Note: the PDK is modified. The flow below ran on IHP SG13G2 with a modified .lib file, in which the cells' delays, pin capacitances and power were randomly rescaled. The results are therefore not those of the original IHP SG13G2. The other PDK files (.lef, .gds, wire RC) are unchanged.

[src/rtl/uart_pkg.sv]
// uart_pkg: shared state encoding, bit-timing constants and baud divider table
package uart_pkg;
  localparam int TICKS_PER_BIT = 16;
  localparam int DATA_BITS = 8;
  typedef enum logic [2:0] {IDLE, START, DATA, PARITY, STOP} state_t;
  // indexed by baud_select: round(50e6 / (16 * baud))
  localparam logic [7:0][13:0] BAUD_DIV = {
    14'd27, 14'd54, 14'd81, 14'd163, 14'd326, 14'd651, 14'd2604, 14'd10417
  };
endpackage

[src/rtl/uart_baud_gen.sv]
// uart_baud_gen: 16x oversampling tick, restarted whenever baud_select changes
module uart_baud_gen
  import uart_pkg::*;
(
  input  logic       clk,
  input  logic       reset,
  input  logic [2:0] baud_select,
  output logic       sample_tick
);
  logic [13:0] r_cnt;
  logic [2:0]  r_sel;
  logic        r_tick;
  logic        w_same;
  logic        w_last;
  assign w_same = baud_select == r_sel;
  assign w_last = r_cnt == BAUD_DIV[baud_select] - 14'd1;
  always_ff @(posedge clk or negedge reset)
    if (!reset) begin
      r_cnt  <= '0;
      r_sel  <= '0;
      r_tick <= 1'b0;
    end else begin
      r_sel  <= baud_select;
      r_tick <= w_same && w_last;
      r_cnt  <= (!w_same || w_last) ? '0 : r_cnt + 14'd1;
    end
  assign sample_tick = r_tick;
endmodule

[src/rtl/uart_receiver.sv]
// uart_receiver: 8E1 UART receiver with 3-sample majority vote per bit
// UART_RX_NOISE_CHECK_EN: disagreeing mid-bit samples also flag a framing error
module uart_receiver
  import uart_pkg::*;
(
  input  logic       clk,
  input  logic       reset,
  input  logic [2:0] baud_select,
  input  logic       RX_EN,
  input  logic       RxD,
  output logic [7:0] Rx_DATA,
  output logic       Rx_VALID,
  output logic       Rx_PERROR,
  output logic       Rx_FERROR
);
  state_t               r_state, w_next;
  logic [1:0]           r_sync;
  logic                 r_armed;
  logic [3:0]           r_cnt;
  logic [2:0]           r_bit;
  logic [1:0]           r_s;
  logic [DATA_BITS-1:0] r_shift, r_data;
  logic                 r_valid, r_perr, r_ferr;
  logic                 w_tick, w_rx, w_mid, w_end, w_bit, w_start, w_done, w_noise;

  uart_baud_gen u_baud (.clk, .reset, .baud_select, .sample_tick(w_tick));

  assign w_rx    = r_sync[1];
  assign w_mid   = w_tick && r_state != IDLE && r_cnt == 4'd9;
  assign w_end   = w_tick && r_cnt == 4'(TICKS_PER_BIT - 1);
  assign w_bit   = (r_s[1] & r_s[0]) | (r_s[1] & w_rx) | (r_s[0] & w_rx);
  assign w_start = r_state == IDLE && w_next == START;
  assign w_done  = w_end && r_state == STOP && RX_EN && !r_perr && !r_ferr;
`ifdef UART_RX_NOISE_CHECK_EN
  assign w_noise = !(r_s[1] == r_s[0] && r_s[0] == w_rx);
`else
  assign w_noise = 1'b0;
`endif

  // r_armed records that the line was high since the last start, so a start
  // edge landing while STOP is still finishing is not lost
  always_comb begin
    w_next = r_state;
    case (r_state)
      IDLE:    w_next = (r_armed && !w_rx) ? START : IDLE;
      START:   w_next = (w_tick && r_cnt == 4'd8 && w_rx) ? IDLE : w_end ? DATA : START;
      DATA:    w_next = (w_end && r_bit == 3'(DATA_BITS - 1)) ? PARITY : DATA;
      PARITY:  w_next = w_end ? STOP : PARITY;
      STOP:    w_next = w_end ? IDLE : STOP;
      default: w_next = IDLE;
    endcase
    if (!RX_EN) w_next = IDLE;
  end

  always_ff @(posedge clk or negedge reset)
    if (!reset) r_state <= IDLE;
    else        r_state <= w_next;

  always_ff @(posedge clk or negedge reset)
    if (!reset) begin
      r_sync  <= 2'b11;
      r_armed <= 1'b1;
      r_cnt   <= '0;
      r_bit   <= '0;
      r_s     <= '0;
      r_shift <= '0;
      r_data  <= '0;
      r_valid <= 1'b0;
      r_perr  <= 1'b0;
      r_ferr  <= 1'b0;
    end else begin
      r_sync  <= {r_sync[0], RxD};
      r_armed <= !w_start && (r_armed || w_rx);
      r_valid <= w_done;
      if (w_done) r_data <= r_shift;
      if (w_start) begin
        r_cnt  <= '0;
        r_bit  <= '0;
        r_perr <= 1'b0;
        r_ferr <= 1'b0;
      end else if (w_tick && r_state != IDLE) begin
        r_cnt <= r_cnt + 4'd1;
        if (r_cnt == 4'd7 || r_cnt == 4'd8) r_s <= {r_s[0], w_rx};
        if (w_end && r_state == DATA) r_bit <= r_bit + 3'd1;
        if (w_mid) begin
          if (r_state == DATA) r_shift <= {w_bit, r_shift[DATA_BITS-1:1]};
          r_perr <= r_perr | (r_state == PARITY && (w_bit ^ (^r_shift)));
          r_ferr <= r_ferr | w_noise | (r_state == STOP && !w_bit);
        end
      end
    end

  assign Rx_DATA   = r_data;
  assign Rx_VALID  = r_valid;
  assign Rx_PERROR = r_perr;
  assign Rx_FERROR = r_ferr;
endmodule

[config.mk]
export PLATFORM = ihp-sg13g2
export DESIGN_NAME = uart_receiver
export DESIGN_NICKNAME = d
export VERILOG_FILES = /design/src/rtl/uart_pkg.sv /design/src/rtl/uart_baud_gen.sv /design/src/rtl/uart_receiver.sv
export SDC_FILE = /design/constraint.sdc
export NUM_CORES = 1
export LEC_CHECK = 0
export BUFFER_PORTS_ARGS = -buffer_cell sg13g2_buf_2
export CAP_MARGIN = 15
export CORE_UTILIZATION = 30
export CTS_CLUSTER_DIAMETER = 80
export DETAILED_ROUTE_END_ITERATION = 6
export LIB_FILES = /design/modified/sg13g2_stdcell_typ_1p20V_25C.lib
export SYNTH_ARGS = -nofsm -noshare
export SYNTH_HDL_FRONTEND = slang
export SYNTH_HIERARCHICAL = 1
export SYNTH_SLANG_ARGS = --single-unit
export TNS_END_PERCENT = 10
[constraint.sdc]
create_clock -name clk -period 2.1 [get_ports clk]
set_clock_uncertainty 0.15 [all_clocks]
set_input_delay 0.42 -clock clk [delete_from_list [all_inputs] [get_ports clk]]
set_output_delay 0.42 -clock clk [all_outputs]
set_load 0.005 [all_outputs]
[ihp-sg13g2_excerpts/config.mk]
# Excerpt of ihp-sg13g2/config.mk
# A value set with ?= is a default, which the design's own settings replace.
export DONT_USE_CELLS += \
sg13g2_lgcp_1 \
sg13g2_sighold \
sg13g2_slgcp_1 \
sg13g2_dfrbp_2
export MIN_ROUTING_LAYER    ?= Metal2
export MAX_ROUTING_LAYER    ?= Metal5
[ihp-sg13g2_excerpts/tech.lef]
# Excerpt of ihp-sg13g2/lef/sg13g2_tech.lef
LAYER Metal2
  TYPE ROUTING ;
  DIRECTION VERTICAL ;
  PITCH 0.48 ;
  WIDTH 0.20 ;
END Metal2
LAYER Metal3
  TYPE ROUTING ;
  DIRECTION HORIZONTAL ;
  PITCH 0.42 ;
  WIDTH 0.20 ;
END Metal3
LAYER Metal4
  TYPE ROUTING ;
  DIRECTION VERTICAL ;
  PITCH 0.48 ;
  WIDTH 0.20 ;
END Metal4
LAYER Metal5
  TYPE ROUTING ;
  DIRECTION HORIZONTAL ;
  PITCH 0.42 ;
  WIDTH 0.20 ;
END Metal5
# Excerpt of ihp-sg13g2/lef/sg13g2_stdcell.lef
SITE CoreSite
  CLASS CORE ;
  SIZE 0.48 BY 3.78 ;
END CoreSite
[ihp-sg13g2_excerpts/setRC.tcl]
# Excerpt of ihp-sg13g2/setRC.tcl
# kohm/um and pF/um, for estimates until the routed wires are extracted.
set_layer_rc -layer Metal2 -resistance 2.53519E-03 -capacitance 1.69121E-04
set_layer_rc -layer Metal3 -resistance 1.54329E-03 -capacitance 1.82832E-04
set_layer_rc -layer Metal4 -resistance 6.31424E-04 -capacitance 1.66454E-04
set_layer_rc -layer Metal5 -resistance 6.84051E-04 -capacitance 8.57431E-05
set_wire_rc -signal -resistance 2.07259E-03 -capacitance 1.73072E-04
set_wire_rc -clock -resistance 2.48603E-03 -capacitance 1.44812E-04
[ihp-sg13g2_excerpts/modified/cells.lib]
/* modified .lib (not the original values) */
/* An excerpt, not the whole library; the values are the modified ones that the flow read. Cells:
   for some kinds of gate, the type with the most instances after synthesis of the first run. Some
   cells of the worst setup path after layout of the first run are included. Delay tables are given
   for some arcs of that path, cut to the rows and columns near its slews and loads. Of an arc's
   conditions, only those that set its delay on the path are kept. The other tables are samples, cut
   to their first index points. Everything else is left out. */
/* /design/modified/sg13g2_stdcell_typ_1p20V_25C.lib (modified) */
library (sg13g2_stdcell_typ_1p20V_25C) {
  delay_model : table_lookup;
  capacitive_load_unit (1,pf);
  leakage_power_unit : "1pW";
  time_unit : "1ns";
  voltage_unit : "1V";
  input_threshold_pct_fall : 50;
  input_threshold_pct_rise : 50;
  nom_voltage : 1.2;
  output_threshold_pct_fall : 50;
  output_threshold_pct_rise : 50;
  slew_lower_threshold_pct_fall : 20;
  slew_lower_threshold_pct_rise : 20;
  slew_upper_threshold_pct_fall : 80;
  slew_upper_threshold_pct_rise : 80;
  power_lut_template (POWER_7x7ds1) {
    variable_1 : input_transition_time;
    variable_2 : total_output_net_capacitance;
  }
  lu_table_template (TIMING_DELAY_7x7ds1) {
    variable_1 : input_net_transition;
    variable_2 : total_output_net_capacitance;
  }
  power_lut_template (passive_POWER_7x1ds1) {
    variable_1 : input_transition_time;
  }
  cell (sg13g2_a21o_1) {
    area : 12.7008;
    pin (X) {
      direction : "output";
      function : "((A1*A2)+B1)";
      timing () {
        related_pin : "B1";
        timing_sense : positive_unate;
        timing_type : combinational;
        when : "(A1 * !A2)";
        cell_fall (TIMING_DELAY_7x7ds1) {
          index_1 ("0.0186, 0.0966");
          index_2 ("0.001, 0.0234, 0.039");
          values ( \
            "0.0946472, 0.162491, 0.200236", \
            "0.128678, 0.196912, 0.234991" \
          );
        }
      }
    }
    pin (A1) {
      direction : "input";
      capacitance : 0.00203818;
      rise_capacitance : 0.00203248;
      fall_capacitance : 0.00204389;
    }
    pin (A2) {
      direction : "input";
      capacitance : 0.00210551;
      rise_capacitance : 0.00213854;
      fall_capacitance : 0.00207246;
    }
    pin (B1) {
      direction : "input";
      capacitance : 0.00197372;
      rise_capacitance : 0.00202197;
      fall_capacitance : 0.00192548;
    }
  }
  cell (sg13g2_a22oi_1) {
    area : 10.8486;
    cell_leakage_power : 108.315;
    pin (Y) {
      direction : "output";
      function : "!((A1*A2)+(B1*B2))";
    }
    pin (A1) {
      direction : "input";
      capacitance : 0.00232771;
      rise_capacitance : 0.00231043;
      fall_capacitance : 0.00234499;
    }
    pin (A2) {
      direction : "input";
      capacitance : 0.00232177;
      rise_capacitance : 0.0023603;
      fall_capacitance : 0.00228325;
    }
    pin (B1) {
      direction : "input";
      capacitance : 0.0022784;
      rise_capacitance : 0.00238129;
      fall_capacitance : 0.00217553;
    }
    pin (B2) {
      direction : "input";
      capacitance : 0.00226154;
      rise_capacitance : 0.00230909;
      fall_capacitance : 0.002214;
    }
  }
  cell (sg13g2_and2_1) {
    area : 9.072;
    cell_leakage_power : 104.584;
    pin (X) {
      direction : "output";
      function : "(A*B)";
    }
    pin (A) {
      direction : "input";
      capacitance : 0.00287309;
      rise_capacitance : 0.00287514;
      fall_capacitance : 0.00287104;
    }
    pin (B) {
      direction : "input";
      capacitance : 0.00286582;
      rise_capacitance : 0.00292613;
      fall_capacitance : 0.0028055;
    }
  }
  cell (sg13g2_and4_2) {
    area : 16.3296;
    pin (X) {
      direction : "output";
      function : "(A*B*C*D)";
      timing () {
        related_pin : "D";
        timing_sense : positive_unate;
        timing_type : combinational;
        cell_rise (TIMING_DELAY_7x7ds1) {
          index_1 ("0.0186, 0.0966");
          index_2 ("0.001, 0.0468");
          values ( \
            "0.15959, 0.253594", \
            "0.18677, 0.281128" \
          );
        }
      }
    }
    pin (A) {
      direction : "input";
      capacitance : 0.00268225;
      rise_capacitance : 0.00267239;
      fall_capacitance : 0.00269211;
    }
    pin (B) {
      direction : "input";
      capacitance : 0.00281662;
      rise_capacitance : 0.00286084;
      fall_capacitance : 0.0027724;
    }
    pin (C) {
      direction : "input";
      capacitance : 0.00281414;
      rise_capacitance : 0.00286883;
      fall_capacitance : 0.00275945;
    }
    pin (D) {
      direction : "input";
      capacitance : 0.00282172;
      rise_capacitance : 0.00288705;
      fall_capacitance : 0.0027564;
    }
  }
  cell (sg13g2_buf_2) {
    area : 9.072;
    pin (X) {
      direction : "output";
      function : "A";
      timing () {
        related_pin : "A";
        timing_sense : positive_unate;
        timing_type : combinational;
        cell_rise (TIMING_DELAY_7x7ds1) {
          index_1 ("0.0186, 0.0966, 0.174");
          index_2 ("0.001, 0.0468, 0.078");
          values ( \
            "0.068964, 0.155228, 0.209059", \
            "0.115015, 0.202609, 0.256381", \
            "0.144812, 0.234228, 0.288082" \
          );
        }
      }
    }
    pin (A) {
      direction : "input";
      capacitance : 0.0024621;
      rise_capacitance : 0.00250322;
      fall_capacitance : 0.00242099;
    }
  }
  cell (sg13g2_buf_8) {
    area : 23.5872;
    cell_leakage_power : 533.371;
    pin (X) {
      direction : "output";
      function : "A";
    }
    pin (A) {
      direction : "input";
      capacitance : 0.00805183;
      rise_capacitance : 0.00818632;
      fall_capacitance : 0.00791736;
    }
  }
  cell (sg13g2_dfrbpq_1) {
    area : 48.9888;
    cell_leakage_power : 423.728;
    pin (Q) {
      direction : "output";
      function : "IQ";
      timing () {
        related_pin : "CLK";
        timing_sense : non_unate;
        timing_type : rising_edge;
        cell_rise (TIMING_DELAY_7x7ds1) {
          index_1 ("0.0186, 0.0966");
          index_2 ("0.001, 0.0234, 0.039");
          values ( \
            "0.171943, 0.243712, 0.291359", \
            "0.213271, 0.285672, 0.333447" \
          );
        }
      }
    }
    pin (CLK) {
      direction : "input";
      capacitance : 0.00224344;
      rise_capacitance : 0.00240517;
      fall_capacitance : 0.00205475;
      internal_power () {
        rise_power (passive_POWER_7x1ds1) {
          index_1 ("0.0186, 0.0966");
          values ( \
            "0.00662808, 0.0063963" \
          );
        }
      }
    }
    pin (D) {
      direction : "input";
      capacitance : 0.00114989;
      rise_capacitance : 0.00114172;
      fall_capacitance : 0.00115807;
    }
    pin (RESET_B) {
      direction : "input";
      capacitance : 0.00412019;
      rise_capacitance : 0.00412824;
      fall_capacitance : 0.00411349;
    }
    ff (IQ,IQN) {
      clear : "RESET_B'";
      clocked_on : "CLK";
      next_state : "D";
    }
  }
  cell (sg13g2_inv_1) {
    area : 5.4432;
    cell_leakage_power : 57.9629;
    pin (Y) {
      direction : "output";
      function : "!(A)";
      timing () {
        related_pin : "A";
        timing_sense : negative_unate;
        timing_type : combinational;
        cell_rise (TIMING_DELAY_7x7ds1) {
          index_1 ("0.0186, 0.0966, 0.174");
          index_2 ("0.001, 0.0234, 0.039");
          values ( \
            "0.0148066, 0.0611258, 0.0922586", \
            "0.02868, 0.0917129, 0.124086", \
            "0.0356107, 0.115942, 0.152091" \
          );
        }
      }
    }
    pin (A) {
      direction : "input";
      capacitance : 0.0030395;
      rise_capacitance : 0.00309435;
      fall_capacitance : 0.00298465;
    }
  }
  cell (sg13g2_mux2_1) {
    area : 18.144;
    cell_leakage_power : 381.825;
    pin (X) {
      direction : "output";
      function : "(!S*A0)+(S*A1)";
      timing () {
        related_pin : "A0";
        timing_sense : positive_unate;
        timing_type : combinational;
        cell_rise (TIMING_DELAY_7x7ds1) {
          index_1 ("0.0186, 0.0966, 0.174");
          index_2 ("0.001, 0.0234");
          values ( \
            "0.101091, 0.191455", \
            "0.146533, 0.237323", \
            "0.177456, 0.269389" \
          );
        }
      }
      internal_power () {
        related_pin : "S";
        rise_power (POWER_7x7ds1) {
          index_1 ("0.0186, 0.0966, 0.174");
          index_2 ("0.001, 0.0234, 0.039");
          values ( \
            "0.00717065, 0.00747132, 0.00749305", \
            "0.00709849, 0.00738392, 0.00743005", \
            "0.00707384, 0.00730334, 0.007352" \
          );
        }
      }
    }
    pin (A0) {
      direction : "input";
      capacitance : 0.00236347;
      rise_capacitance : 0.00239956;
      fall_capacitance : 0.00232737;
    }
    pin (A1) {
      direction : "input";
      capacitance : 0.00245192;
      rise_capacitance : 0.00248787;
      fall_capacitance : 0.00241597;
    }
    pin (S) {
      direction : "input";
      capacitance : 0.00429276;
      rise_capacitance : 0.0043321;
      fall_capacitance : 0.00425343;
    }
  }
  cell (sg13g2_nand2_1) {
    area : 7.2576;
    cell_leakage_power : 73.121;
    pin (Y) {
      direction : "output";
      function : "!(A*B)";
      timing () {
        related_pin : "A";
        timing_sense : negative_unate;
        timing_type : combinational;
        cell_rise (TIMING_DELAY_7x7ds1) {
          index_1 ("0.0186, 0.0966, 0.174");
          index_2 ("0.001, 0.0234");
          values ( \
            "0.0188559, 0.072094", \
            "0.0362756, 0.107496", \
            "0.0449688, 0.135546" \
          );
        }
      }
    }
    pin (A) {
      direction : "input";
      capacitance : 0.00328996;
      rise_capacitance : 0.00333751;
      fall_capacitance : 0.00324241;
    }
    pin (B) {
      direction : "input";
      capacitance : 0.00339506;
      rise_capacitance : 0.00352947;
      fall_capacitance : 0.00326063;
    }
  }
  cell (sg13g2_nor3_1) {
    area : 9.072;
    cell_leakage_power : 69.4114;
    pin (Y) {
      direction : "output";
      function : "!(A+B+C)";
      timing () {
        related_pin : "B";
        timing_sense : negative_unate;
        timing_type : combinational;
        cell_fall (TIMING_DELAY_7x7ds1) {
          index_1 ("0.0186, 0.0966");
          index_2 ("0.001, 0.0234");
          values ( \
            "0.0320114, 0.0898685", \
            "0.0649705, 0.144396" \
          );
        }
      }
    }
    pin (A) {
      direction : "input";
      capacitance : 0.00292065;
      rise_capacitance : 0.00288103;
      fall_capacitance : 0.00296027;
    }
    pin (B) {
      direction : "input";
      capacitance : 0.00293159;
      rise_capacitance : 0.00292227;
      fall_capacitance : 0.00294092;
    }
    pin (C) {
      direction : "input";
      capacitance : 0.0028118;
      rise_capacitance : 0.00288689;
      fall_capacitance : 0.0027367;
    }
  }
  cell (sg13g2_o21ai_1) {
    area : 9.072;
    cell_leakage_power : 91.1808;
    pin (Y) {
      direction : "output";
      function : "!((A1+A2)*B1)";
      timing () {
        related_pin : "A2";
        timing_sense : negative_unate;
        timing_type : combinational;
        cell_fall (TIMING_DELAY_7x7ds1) {
          index_1 ("0.0186, 0.0966, 0.174");
          index_2 ("0.001, 0.0234, 0.039");
          values ( \
            "0.0495462, 0.168428, 0.249304", \
            "0.0788327, 0.212614, 0.294534", \
            "0.0948418, 0.249042, 0.334845" \
          );
        }
      }
    }
    pin (A1) {
      direction : "input";
      capacitance : 0.00306811;
      rise_capacitance : 0.0031524;
      fall_capacitance : 0.00298382;
    }
    pin (A2) {
      direction : "input";
      capacitance : 0.00303995;
      rise_capacitance : 0.00321006;
      fall_capacitance : 0.00286983;
    }
    pin (B1) {
      direction : "input";
      capacitance : 0.00292076;
      rise_capacitance : 0.00300265;
      fall_capacitance : 0.00283887;
    }
  }
  cell (sg13g2_or2_1) {
    area : 9.072;
    cell_leakage_power : 99.9586;
    pin (X) {
      direction : "output";
      function : "(A+B)";
      timing () {
        related_pin : "A";
        timing_sense : positive_unate;
        timing_type : combinational;
        cell_rise (TIMING_DELAY_7x7ds1) {
          index_1 ("0.0186, 0.0966");
          index_2 ("0.001, 0.0234");
          values ( \
            "0.052421, 0.113777", \
            "0.0869833, 0.148826" \
          );
        }
      }
    }
    pin (A) {
      direction : "input";
      capacitance : 0.00190094;
      rise_capacitance : 0.00189366;
      fall_capacitance : 0.00190821;
    }
    pin (B) {
      direction : "input";
      capacitance : 0.00176878;
      rise_capacitance : 0.0018087;
      fall_capacitance : 0.00172886;
    }
  }
  cell (sg13g2_xnor2_1) {
    area : 14.5152;
    cell_leakage_power : 169.447;
    pin (Y) {
      direction : "output";
      function : "!(A^B)";
      timing () {
        related_pin : "A";
        timing_sense : non_unate;
        timing_type : combinational;
        cell_rise (TIMING_DELAY_7x7ds1) {
          index_1 ("0.0186, 0.0966, 0.174");
          index_2 ("0.001, 0.0234");
          values ( \
            "0.0723468, 0.247932", \
            "0.108977, 0.290715", \
            "0.131733, 0.327668" \
          );
        }
      }
      internal_power () {
        related_pin : "B";
        rise_power (POWER_7x7ds1) {
          index_1 ("0.0186, 0.0966");
          index_2 ("0.001, 0.0234");
          values ( \
            "0.00485234, 0.00483218", \
            "0.00464666, 0.00474282" \
          );
        }
      }
    }
    pin (A) {
      direction : "input";
      capacitance : 0.00612775;
      rise_capacitance : 0.00616393;
      fall_capacitance : 0.00609157;
    }
    pin (B) {
      direction : "input";
      capacitance : 0.00554626;
      rise_capacitance : 0.00556947;
      fall_capacitance : 0.00552304;
    }
  }
}
The following results are with the modified .lib, not the original.
### The excerpt's cells in the synthesized netlist of the first run

Instances and area:

| cell type | count | area (µm²) |
|---|---|---|
| dfrbpq_1 | 52 | 2547.4 |
| xnor2_1 | 23 | 333.8 |
| mux2_1 | 21 | 381.0 |
| nor3_1 | 18 | 163.3 |
| inv_1 | 15 | 81.6 |
| nand2_1 | 14 | 101.6 |
| o21ai_1 | 10 | 90.7 |
| and2_1 | 8 | 72.6 |
| buf_8 | 7 | 165.1 |
| a22oi_1 | 7 | 75.9 |
| or2_1 | 6 | 54.4 |
| a21o_1 | 4 | 50.8 |
| buf_2 | 3 | 27.2 |
| and4_2 | 2 | 32.7 |
| other types (17) | 79 | 831.0 |
| all cells | 269 | 5009.3 |

### Cell delays on the worst setup path of the routed design of the first run

Extracted parasitics: loads include the wires, and delays are computed at the effective capacitance, not at the whole load.

| launch | value |
|---|---|
| path type | input -> register |
| input arrival | 0.4200 ns |

Arcs:

| cell type | arc | transitions | wire delay to the input (ns) | input slew (ns) | output load (pF) | cell delay (ns) |
|---|---|---|---|---|---|---|
| buf_2 | A to X | rise to rise | 0.0000 | 0.0001 | 0.0374 | 0.1260 |
| buf_1 | A to X | rise to rise | 0.0004 | 0.1040 | 0.0160 | 0.1589 |
| mux2_1 | A0 to X | rise to rise | 0.0001 | 0.0910 | 0.0100 | 0.1796 |
| o21ai_1 | A2 to Y | rise to fall | 0.0001 | 0.0734 | 0.0038 | 0.0861 |
| a21o_1 | B1 to X | fall to fall | 0.0000 | 0.0683 | 0.0042 | 0.1261 |
| a22oi_1 | B1 to Y | fall to rise | 0.0000 | 0.0324 | 0.0059 | 0.0962 |
| and4_2 | D to X | rise to rise | 0.0001 | 0.0930 | 0.0280 | 0.2409 |
| buf_1 | A to X | rise to rise | 0.0000 | 0.0857 | 0.0160 | 0.1508 |
| nor3_1 | B to Y | rise to fall | 0.0001 | 0.0909 | 0.0024 | 0.0673 |

| end of the path | value |
|---|---|
| arrival | 1.6530 ns |
| data required time | 2.1079 ns |
| slack | 0.4550 ns |

The following results are with the modified .lib, not the original.
==> impl_metrics.json, run 1 <==
{
  "buffers_inverters_on_critical_path": 3,
  "detailedPlacementHpwl_mm": 5.45,
  "worst_setup_path_end_kind": "flip-flop",
  "drt_first_iter_violations": 61,
  "ir_worst_vdd_mv": 2.29,
  "number_of_antenna_violations_at_the_first_check_in_global_routing": 0,
  "regToRegSetupSlack_ns": 0.47,
  "period_needed_ns": 1.65,
  "synth_largest_area_cell": "dfrbpq_1",
  "worst_r2r_endpoint": "u_baud/r_cnt[9]$_DFF_PN0_",
  "cp_common_cell": "buf_1",
  "syn_nets": 276,
  "post_synth.cell_area_avg_um2": 18.6,
  "grt_remaining_overflow": 0,
  "boundaryPins": 18,
  "mappedNetlistArea_um2": 5010,
  "tritoncts.num_buffers": 9,
  "placed_area_um2": 5100,
  "cp_slowest_cell": "and4_2",
  "rr_worst_depth": 7,
  "core_area_um2": 16000,
  "grt_start_max_net_pins": 9,
  "final_core_utilization": 0.328,
  "metal3_wirelength_mm": 3.35,
  "yosysUniqueCellTypes": 31,
  "start_util": 0.312,
  "library_cell_used_as_clock_root_buffer": "buf_4",
  "post_drt_wl_per_cell_um": 23.2,
  "synth_most_common_cell": "dfrbpq_1",
  "crit_path_max_fanout": 8,
  "cts.reportedPaths.clkPinSlew_ns": 0.05,
  "cts_hold_buffers": 0,
  "crit_family": "buffers and inverters",
  "final-hold-violation-count": 0,
  "power_density_nw_per_um2": 243,
  "cp_cell_sequence": "buf_2 > buf_1 > mux2_1 > o21ai_1 > a21o_1 > a22oi_1 > and4_2 > buf_1 > nor3_1",
  "metal4RoutedLength_um": 18,
  "place_worst_setup_slack_ns": 0.158,
  "row_count": 33,
  "timing.slew.headroom": 0.853,
  "fanout_violations": 0,
  "min_from": "r_sync[0]$_DFF_PN1_",
  "timing.hold.worst_path_depth": 0,
  "share_of_post_route_cells_with_drive_strength_above_1": 0.131,
  "post-route-period-util": 0.783,
  "io_buffer_count": 17,
  "clock.fmax_ghz": 0.608,
  "rsz_0062_raised_after_global_routing": "no",
  "synth_warn": 4,
  "cts.htree.levels": 3,
  "synth_common_cells": "52 x dfrbpq_1, 23 x xnor2_1, 21 x mux2_1, 18 x nor3_1, 17 x nor2_1",
  "cts.repair_timing.setup_buffer_count": 0,
  "final-setup-viol-count": 0,
  "setup.worst_path.class": "input pin to flip-flop",
  "drcViolationCount": 0,
  "grt_use_total": 0.0380,
  "postRouteAntennaNets": 0,
  "hp-class": "flip-flop to flip-flop",
  "top_layer_used": "Metal4",
  "ctsResizeCount": 0,
  "gp_congestion": 0.458,
  "worst_skew_pair.late_latency_ns": 0.29,
  "netlist_top_cells_area": "dfrbpq_1 51%, mux2_1 7.6%, xnor2_1 6.7%",
  "detail_route.vias_per_cell": 6.30,
  "run_status": "complete, no violations",
  "post_synth_inst_count": 269,
  "clock_sink_count": 52,
  "design_area_um2": 5270,
  "fin_setup_tns_ns": 0,
  "static-leakage-power_nw": 571,
  "fin_ws_ns": 0.455,
  "power_w": 0.00128,
  "required_ns": 2.11,
  "drtPass1Iterations": 4,
  "cpPeakStageDelay_ns": 0.24,
  "num_antenna_cells": 0,
  "worstMarginPinSlew_ns": 0.369,
  "tritoncts": "done",
  "postRouteWirelength_mm": 7.10,
  "max_cap_violations": 0,
  "worst_ep_arrival_time_ns": 1.65,
  "startpoint_type": "input pin",
  "fp.dieW_um": 164,
  "grt_first_pass_wirelength_mm": 11.7,
  "drt-metal2-wl_mm": 3.73,
  "route.vias.total": 1927,
  "die-area_um2": 27000,
  "synth.ff_latch_count": 52,
  "area_share_of_the_largest_cell_type_after_synthesis": 0.509,
  "die_height_um": 164,
  "maxSlewViolCount": 0,
  "crit-reg2reg-launch": "u_baud/r_cnt[1]$_DFF_PN0_",
  "tap_cells": 0,
  "min_delay_worst_endpoint": "r_sync[1]$_DFF_PN1_",
  "synth.yosys.seq_area_share": 0.509,
  "final_nets": 311,
  "cts_buffer_depth": 2,
  "area_growth_syn_to_layout_pct": 5.22,
  "number_of_global_route_vias_before_repair": 1963,
  "yosys_most_used_dff": "dfrbpq_1"
}
## cell usage in the layout, fill, tap and decap left out, types with 3 or more instances in the layout
master and count:
nor2b_1 4, dfrbpq_1 52, inv_1 15, buf_2 21, nand4_1 5, and2_1 8
nor3_1 18, xor2_1 12, buf_1 18, o21ai_1 10, a22oi_1 7, nor3_2 3
nor4_1 3, mux2_1 21, nor2_1 17, a21oi_1 7, nand2b_1 9, nand2_1 14
buf_4 10, xnor2_1 23, a21o_1 4, or2_1 6, nand3_1 7
## cell type report
type / instances / area (um2)
multi-input combinational: 189 / 2150
inverter: 15 / 81.6
timing repair buffer: 37 / 323
clock buffer: 13 / 167
fill: 1053 / 10800
sequential: 52 / 2550
## cells by family after synthesis
group,Yosys count,synth area share
XOR/XNOR,35,0.101
buffers and inverters,28,0.0619
flip-flops,52,0.509
AND/OR/NAND/NOR,103,0.190
multiplexers,21,0.0761
AO/OA/AOI/OAI,30,0.0619
## where the power goes
group	total (W)	switching [W]	internal [W]
logic	0.0000733	0.0000449	0.0000284
clock network	0.000397	0.000184	0.000212
registers	0.000811	0.00000699	0.000804
total	0.00128	0.000236	0.00104
## stage by stage
stage	hold WS [ns]	std cells
floorplan	0.0515	269
global placement	0.0519	293
detailed placement	0.0557	293
CTS	0.0726	306
global route	0.0700	306
finish	0.0698	306
## layer usage
metal   track usage  vias to the layer above
Metal3       0.0643                        8
Metal1            -                     1030
Metal5            0                        -
Metal2       0.0900                      889
Metal4            0                        0
## registers in the layout (all words and copies together) (netlist names)
signal,flops
Rx_FERROR,1
u_baud/r_sel,3
Rx_DATA,8
r_s,2
r_shift,8
r_armed,1
Rx_VALID,1
u_baud/sample_tick,1
u_baud/r_cnt,14
r_cnt,4
r_sync,2
Rx_PERROR,1
r_bit,3
r_state,3
## worst reg2reg max path: stages (launching register included)
cell,delay (ns)
dfrbpq_1,0.32
nor2b_1,0.19
a221oi_1,0.12
or4_1,0.17
a221oi_1,0.09
and4_2,0.25
buf_1,0.15
nor3_1,0.07
## worst max-delay path by stage
stage,slack (ns),startpoint,endpoint,cells past startpoint
6_report,0.45,baud_select[1],u_baud/r_cnt[9]$_DFF_PN0_,9
5_1_grt,0.31,u_baud/r_cnt[1]$_DFF_PN0_,u_baud/r_cnt[13]$_DFF_PN0_,7
4_1_cts,0.45,u_baud/r_cnt[1]$_DFF_PN0_,u_baud/r_cnt[9]$_DFF_PN0_,7
3_5_place_dp,0.16,baud_select[1],u_baud/r_cnt[8]$_DFF_PN0_,9
3_3_place_gp,0.21,baud_select[2],u_baud/r_cnt[8]$_DFF_PN0_,9
2_1_floorplan,0.47,baud_select[2],u_baud/sample_tick$_DFF_PN0_,9
Power figures use the tool's default switching activity.
==> inputs of run 2 (changes only) <==
--- a/config.mk
+++ b/config.mk
@@ -5,6 +5,7 @@
 export SDC_FILE = /design/constraint.sdc
 export NUM_CORES = 1
 export LEC_CHECK = 0
+export ABC_AREA = 1
 export BUFFER_PORTS_ARGS = -buffer_cell sg13g2_buf_2
 export CAP_MARGIN = 15
 export CORE_UTILIZATION = 30
==> constraint.sdc (replaced) <==
create_clock -name clk -period 1.6 [get_ports clk]
set_clock_uncertainty 0.15 [all_clocks]
set_input_delay 0.32 -clock clk [delete_from_list [all_inputs] [get_ports clk]]
set_output_delay 0.32 -clock clk [all_outputs]
set_load 0.005 [all_outputs]
The following results are with the modified .lib, not the original.
==> impl_metrics.json, run 2 <==
{
  "clock_power_frac": 0.309,
  "drtPass1Iterations": 4,
  "clock_sink_count": 52,
  "combPwrFrac": 0.064,
  "num_antenna_cells": 0,
  "syn_nets": 389,
  "pwr-share-seq": 0.627,
  "tap_cells": 0,
  "static-leakage-power_nw": 582,
  "final-setup-viol-count": 0,
  "final_core_utilization": 0.333,
  "power_density_nw_per_um2": 305,
  "cts.reportedPaths.clkPinSlew_ns": 0.05,
  "synth.ff_latch_count": 52,
  "core_area_um2": 16700,
  "buffers_inverters_on_critical_path": 3,
  "row_count": 34,
  "area_share_of_the_largest_cell_type_after_synthesis": 0.500,
  "place_worst_setup_slack_ns": -0.0454,
  "maxSlewViolCount": 0,
  "grt_start_max_net_pins": 9,
  "period_needed_ns": 1.39,
  "grt_remaining_overflow": 0,
  "cts.htree.levels": 3,
  "power_w": 0.00170,
  "cts_buffer_depth": 2,
  "area_growth_syn_to_layout_pct": 9.29,
  "yosys_most_used_dff": "dfrbpq_1",
  "startpoint_type": "flip-flop",
  "boundaryPins": 18,
  "drt_first_iter_violations": 101,
  "switching_share": 0.191,
  "cpPeakStageDelay_ns": 0.27,
  "detailedPlacementHpwl_mm": 6.08,
  "cp_slowest_cell": "dfrbpq_1",
  "leading_cell_types_in_the_layout_fill_and_taps_excluded": "113 x nand2_1, 86 x inv_1, 52 x dfrbpq_1, 48 x nand3_1, 27 x buf_2",
  "grt_use_total": 0.0413,
  "synth_common_cells": "113 x nand2_1, 86 x inv_1, 52 x dfrbpq_1, 48 x nand3_1, 21 x o21ai_1",
  "final_common_cell": "nand2_1",
  "library_cell_used_as_clock_root_buffer": "buf_4",
  "grt_first_pass_wirelength_mm": 13.2,
  "cp_cell_sequence": "nand3_1 > inv_2 > nand4_1 > inv_2 > nand4_1 > nor2b_2 > nand4_1 > nand2_1 > nand3_1 > inv_1",
  "postRouteAntennaNets": 0,
  "drt-metal2-wl_mm": 4.04,
  "share_of_post_route_cells_with_drive_strength_above_1": 0.114,
  "top_register": "u_baud/r_cnt",
  "post-route-period-util": 0.867,
  "mappedNetlistArea_um2": 5100,
  "crit_family": "simple AND/OR/NAND/NOR gates",
  "synth.yosys.seq_area_share": 0.500,
  "placedCellCount": 417,
  "worstMarginPinSlew_ns": 0.247,
  "gp_congestion": 0.476,
  "fin_setup_tns_ns": 0,
  "finish.cell_count_without_fillers": 431,
  "crit_path_max_fanout": 5,
  "post_synth_inst_count": 382,
  "netlist_top_cells_area": "dfrbpq_1 50%, nand2_1 16%, inv_1 9.2%",
  "io_buffer_count": 17,
  "hp-class": "input pin to flip-flop",
  "required_ns": 1.62,
  "number_of_global_route_vias_before_repair": 2433,
  "ir_worst_vdd_mv": 3.48,
  "yosysUniqueCellTypes": 19,
  "fp.dieW_um": 165,
  "fillCellCount": 1140,
  "cp_common_cell": "nand4_1",
  "synth_largest_area_cell": "dfrbpq_1",
  "post_synth.cell_area_avg_um2": 13.3,
  "setup.worst_path.class": "flip-flop to flip-flop",
  "number_of_antenna_violations_at_the_first_check_in_global_routing": 0,
  "rsz_0062_raised_after_global_routing": "no",
  "tritoncts.num_buffers": 9,
  "synth_warn": 4,
  "post_drt_wl_per_cell_um": 17.6,
  "cellInternalPower_w": 0.00137,
  "clock.fmax_ghz": 0.721,
  "switchingPower_w": 0.000325,
  "run_status": "complete, no violations",
  "number_of_flip_flops_in_the_largest_register": 14,
  "route.vias.total": 2318,
  "final_nets": 436,
  "synth_most_common_cell": "nand2_1",
  "timing.slew.headroom": 0.901,
  "postRouteWirelength_mm": 7.60,
  "tritoncts": "done",
  "worst_ep_arrival_time_ns": 1.41,
  "fin_ws_ns": 0.213,
  "cts.repair_timing.setup_buffer_count": 0,
  "worst_skew_pair.late_latency_ns": 0.30,
  "drcViolationCount": 0,
  "die-area_um2": 27300,
  "detail_route.vias_per_cell": 5.38,
  "final-hold-violation-count": 0,
  "start_util": 0.305,
  "die_height_um": 165,
  "metal3_wirelength_mm": 3.43,
  "metal4RoutedLength_um": 123,
  "worst_setup_path_end_kind": "flip-flop",
  "max_cap_violations": 0,
  "fanout_violations": 0
}
-- run 2: final timing paths --
| path | start | end | cells past startpoint | slack, ns |
|---|---|---|---|---|
| max | u_baud/r_cnt[0]$_DFF_PN0_ | u_baud/r_cnt[13]$_DFF_PN0_ | 10 | 0.21 |
| min | baud_select[1] | u_baud/r_sel[1]$_DFF_PN0_ | 1 | 0.04 |
| max reg2reg | u_baud/r_cnt[0]$_DFF_PN0_ | u_baud/r_cnt[13]$_DFF_PN0_ | 10 | 0.21 |
| min reg2reg | r_sync[0]$_DFF_PN1_ | r_sync[1]$_DFF_PN1_ | 0 | 0.10 |
| max in group asynchronous | reset | r_s[1]$_DFFE_PN0P_ | 3 | 0.76 |
| min in group asynchronous | reset | r_sync[0]$_DFF_PN1_ | 1 | 0.15 |
-- run 2: cell type report --
class                   instances  area [um2]  area share
multi-input cells             234        1980       0.355
repair buffers                 40         365      0.0655
flip-flops and latches         52        2550       0.457
inverters                      92         512      0.0919
clock buffers                  13         167      0.0300
-- run 2: per-layer routing --
layer / share of wire / up-vias / GRT usage
Metal5: 0.00066 / - / 0
Metal4: 0.016 / 2 / 0
Metal3: 0.45 / 28 / 0.0698
Metal2: 0.53 / 978 / 0.0981
Metal1: - / 1310 / -
-- run 2: kinds of logic after synthesis --
family / count (synthesis) / synth area share
and+or+nand+nor: 199 / 0.318
AOI/OAI and AO/OA: 28 / 0.0506
xor gates and xnor gates: 7 / 0.0199
DFF: 52 / 0.500
buffers and inverters: 96 / 0.112
-- run 2: timing repair --
item | CTS | global route
gates resized for setup | 0 | 0
hold endpoints to repair | 1 | 0
hold buffers | 1 | 0
setup endpoints to repair | 0 | 0
-- run 2: stage by stage --
stage / area [um2] / hold slack, ns
6_report: 5570 / 0.0378
5_1_grt: 5570 / 0.00758
4_1_cts: 5570 / 0.0167
3_5_place_dp: 5390 / 0.0898
3_3_place_gp: 5390 / 0.0849
2_1_floorplan: 5100 / 0.0515
-- run 2: power by group through the flow --
stage               sequential [W]  combinational (W)  clock, W
global route               0.00106           0.000125  0.000596
global placement           0.00108           0.000106         0
floorplan                  0.00108          0.0000593         0
CTS                        0.00106           0.000110  0.000551
detailed placement         0.00108           0.000108         0
finish                     0.00106           0.000109  0.000525
==> inputs of run 3 (changes only) <==
--- a/config.mk
+++ b/config.mk
@@ -16,4 +16,3 @@
 export SYNTH_HDL_FRONTEND = slang
 export SYNTH_HIERARCHICAL = 1
 export SYNTH_SLANG_ARGS = --single-unit
-export TNS_END_PERCENT = 10
==> constraint.sdc (replaced) <==
create_clock -name clk -period 1.65 [get_ports clk]
set_clock_uncertainty 0.15 [all_clocks]
set_input_delay 0.33 -clock clk [delete_from_list [all_inputs] [get_ports clk]]
set_output_delay 0.33 -clock clk [all_outputs]
set_load 0.005 [all_outputs]
The following results are with the modified .lib, not the original.
==> impl_metrics.json, run 3 (same netlist as run 2, synthesis figures left out) <==
{
  "leading_cell_types_in_the_layout_fill_and_taps_excluded": "113 x nand2_1, 86 x inv_1, 52 x dfrbpq_1, 48 x nand3_1, 26 x buf_2",
  "fin_setup_tns_ns": 0,
  "design_area_um2": 5600,
  "fin_ws_ns": 0.210,
  "power_density_nw_per_um2": 295,
  "final_nets": 435,
  "placed_area_um2": 5400,
  "ctsResizeCount": 0,
  "grt_first_pass_wirelength_mm": 13.2,
  "detail_route.vias_per_cell": 5.40,
  "place_worst_setup_slack_ns": 0.0107,
  "rsz_0062_raised_after_global_routing": "no",
  "postRouteAntennaNets": 0,
  "route.vias.total": 2320,
  "buffers_inverters_on_critical_path": 3,
  "tap_cells": 0,
  "drt_first_iter_violations": 103,
  "final-hold-violation-count": 0,
  "gp_congestion": 0.476,
  "worst_ep_arrival_time_ns": 1.46,
  "clock_sink_count": 52,
  "clock.fmax_ghz": 0.695,
  "grt_most_used_layer": "Metal2",
  "period_needed_ns": 1.44,
  "worst_r2r_endpoint": "u_baud/r_cnt[13]$_DFF_PN0_",
  "ir_worst_vdd_mv": 2.73,
  "power_w": 0.00165,
  "post-route-period-util": 0.873,
  "startpoint": "u_baud/r_cnt[0]$_DFF_PN0_",
  "number_of_global_route_vias_before_repair": 2362,
  "regToRegSetupSlack_ns": 0.21,
  "fp.dieW_um": 165,
  "crit_family": "simple AND/OR/NAND/NOR gates",
  "postRouteWirelength_mm": 7.76,
  "cp.depth": 10,
  "crit_path_max_fanout": 5,
  "cts_buffer_depth": 2,
  "drcViolationCount": 0,
  "top_register": "u_baud/r_cnt",
  "io_buffer_count": 17,
  "timing.slew.headroom": 0.914,
  "cpPeakStageDelay_ns": 0.27,
  "number_of_antenna_violations_at_the_first_check_in_global_routing": 0,
  "worst_hold_slack_ns": 0.0623,
  "grt_start_max_net_pins": 9,
  "maxSlewViolCount": 0,
  "cts.htree.levels": 3,
  "fanout_violations": 0,
  "metal3_wirelength_mm": 3.53,
  "worst_setup_path_endpoint": "u_baud/r_cnt[13]$_DFF_PN0_",
  "tritoncts.num_buffers": 9,
  "core_area_um2": 16700,
  "final_common_cell": "nand2_1",
  "die_height_um": 165,
  "tritoncts": "done",
  "grt.metal2_usage": 0.101,
  "drtPass1Iterations": 6,
  "cp_cell_sequence": "nand3_1 > inv_2 > nand4_1 > inv_2 > nand4_1 > nor2b_2 > nand4_1 > nand2_1 > nand3_1 > inv_1",
  "worst_skew_pair.late_latency_ns": 0.29,
  "metal4RoutedLength_um": 98,
  "library_cell_used_as_clock_root_buffer": "buf_4",
  "cts.reportedPaths.clkPinSlew_ns": 0.06,
  "setup.worst_path.class": "flip-flop to flip-flop",
  "static-leakage-power_nw": 580,
  "max_cap_violations": 0,
  "number_of_flip_flops_in_the_largest_register": 14,
  "worstMarginPinSlew_ns": 0.215,
  "drt-metal2-wl_mm": 4.13,
  "cp_slowest_cell": "dfrbpq_1",
  "boundaryPins": 18,
  "share_of_post_route_cells_with_drive_strength_above_1": 0.116,
  "start_util": 0.305,
  "rr_worst_depth": 10,
  "worst_setup_path_end_kind": "flip-flop",
  "num_antenna_cells": 0,
  "area_growth_syn_to_layout_pct": 9.93,
  "run_status": "complete, no violations",
  "groute.layer.metal3.usage": 0.0698,
  "post_drt_wl_per_cell_um": 18.0,
  "crit-reg2reg-launch": "u_baud/r_cnt[0]$_DFF_PN0_",
  "grt_use_total": 0.0420,
  "detailedPlacementHpwl_mm": 6.11,
  "startpoint_type": "flip-flop",
  "cp_common_cell": "nand4_1",
  "hp-class": "input pin to flip-flop",
  "grt_use_metal4": 0,
  "timing.hold.worst_path_depth": 1,
  "die-area_um2": 27300,
  "row_count": 34,
  "required_ns": 1.67,
  "final-setup-viol-count": 0,
  "grt_remaining_overflow": 0
}
run 3: metal layers:
metal,vias to the layer above,part of all wire
Metal4,0,0.013
Metal2,991,0.53
Metal3,26,0.45
Metal1,1303,-
Metal5,-,0
run 3: final cells by class:
class	instances	area, um2
multi-input cells	234	1980
fillers	1148	11100
inverters	92	512
repair buffers	39	397
flip-flops and latches	52	2550
clock buffers	13	167
run 3: power by group:
part,total [W],switching (W),internal [W]
logic,0.000109,0.0000698,0.0000392
registers,0.00103,0.00000674,0.00102
clock network,0.000510,0.000240,0.000270
total,0.00165,0.000316,0.00133
run 3: per-stage QoR:
step / cells / utilization
after global routing: 430 / 0.335
after CTS: 429 / 0.334
after global placement: 415 / 0.323
final: 430 / 0.335
after detailed placement: 415 / 0.323
after floorplan: 382 / -
run 3: what timing repair did:
item / CTS / global route
hold buffers: 1 / 1
setup buffers: 0 / 0
endpoints found under the hold margin: 1 / 1
run 3: worst min path at each step:
stage / to / startpoint / slack, ns
floorplan: r_sync[1]$_DFF_PN1_ / r_sync[0]$_DFF_PN1_ / 0.05
global placement: r_sync[1]$_DFF_PN1_ / r_sync[0]$_DFF_PN1_ / 0.08
detailed placement: r_sync[1]$_DFF_PN1_ / r_sync[0]$_DFF_PN1_ / 0.08
CTS: u_baud/r_sel[1]$_DFF_PN0_ / baud_select[1] / 0.02
global route: u_baud/r_sel[2]$_DFF_PN0_ / baud_select[2] / 0.03
finish: u_baud/r_sel[2]$_DFF_PN0_ / baud_select[2] / 0.06
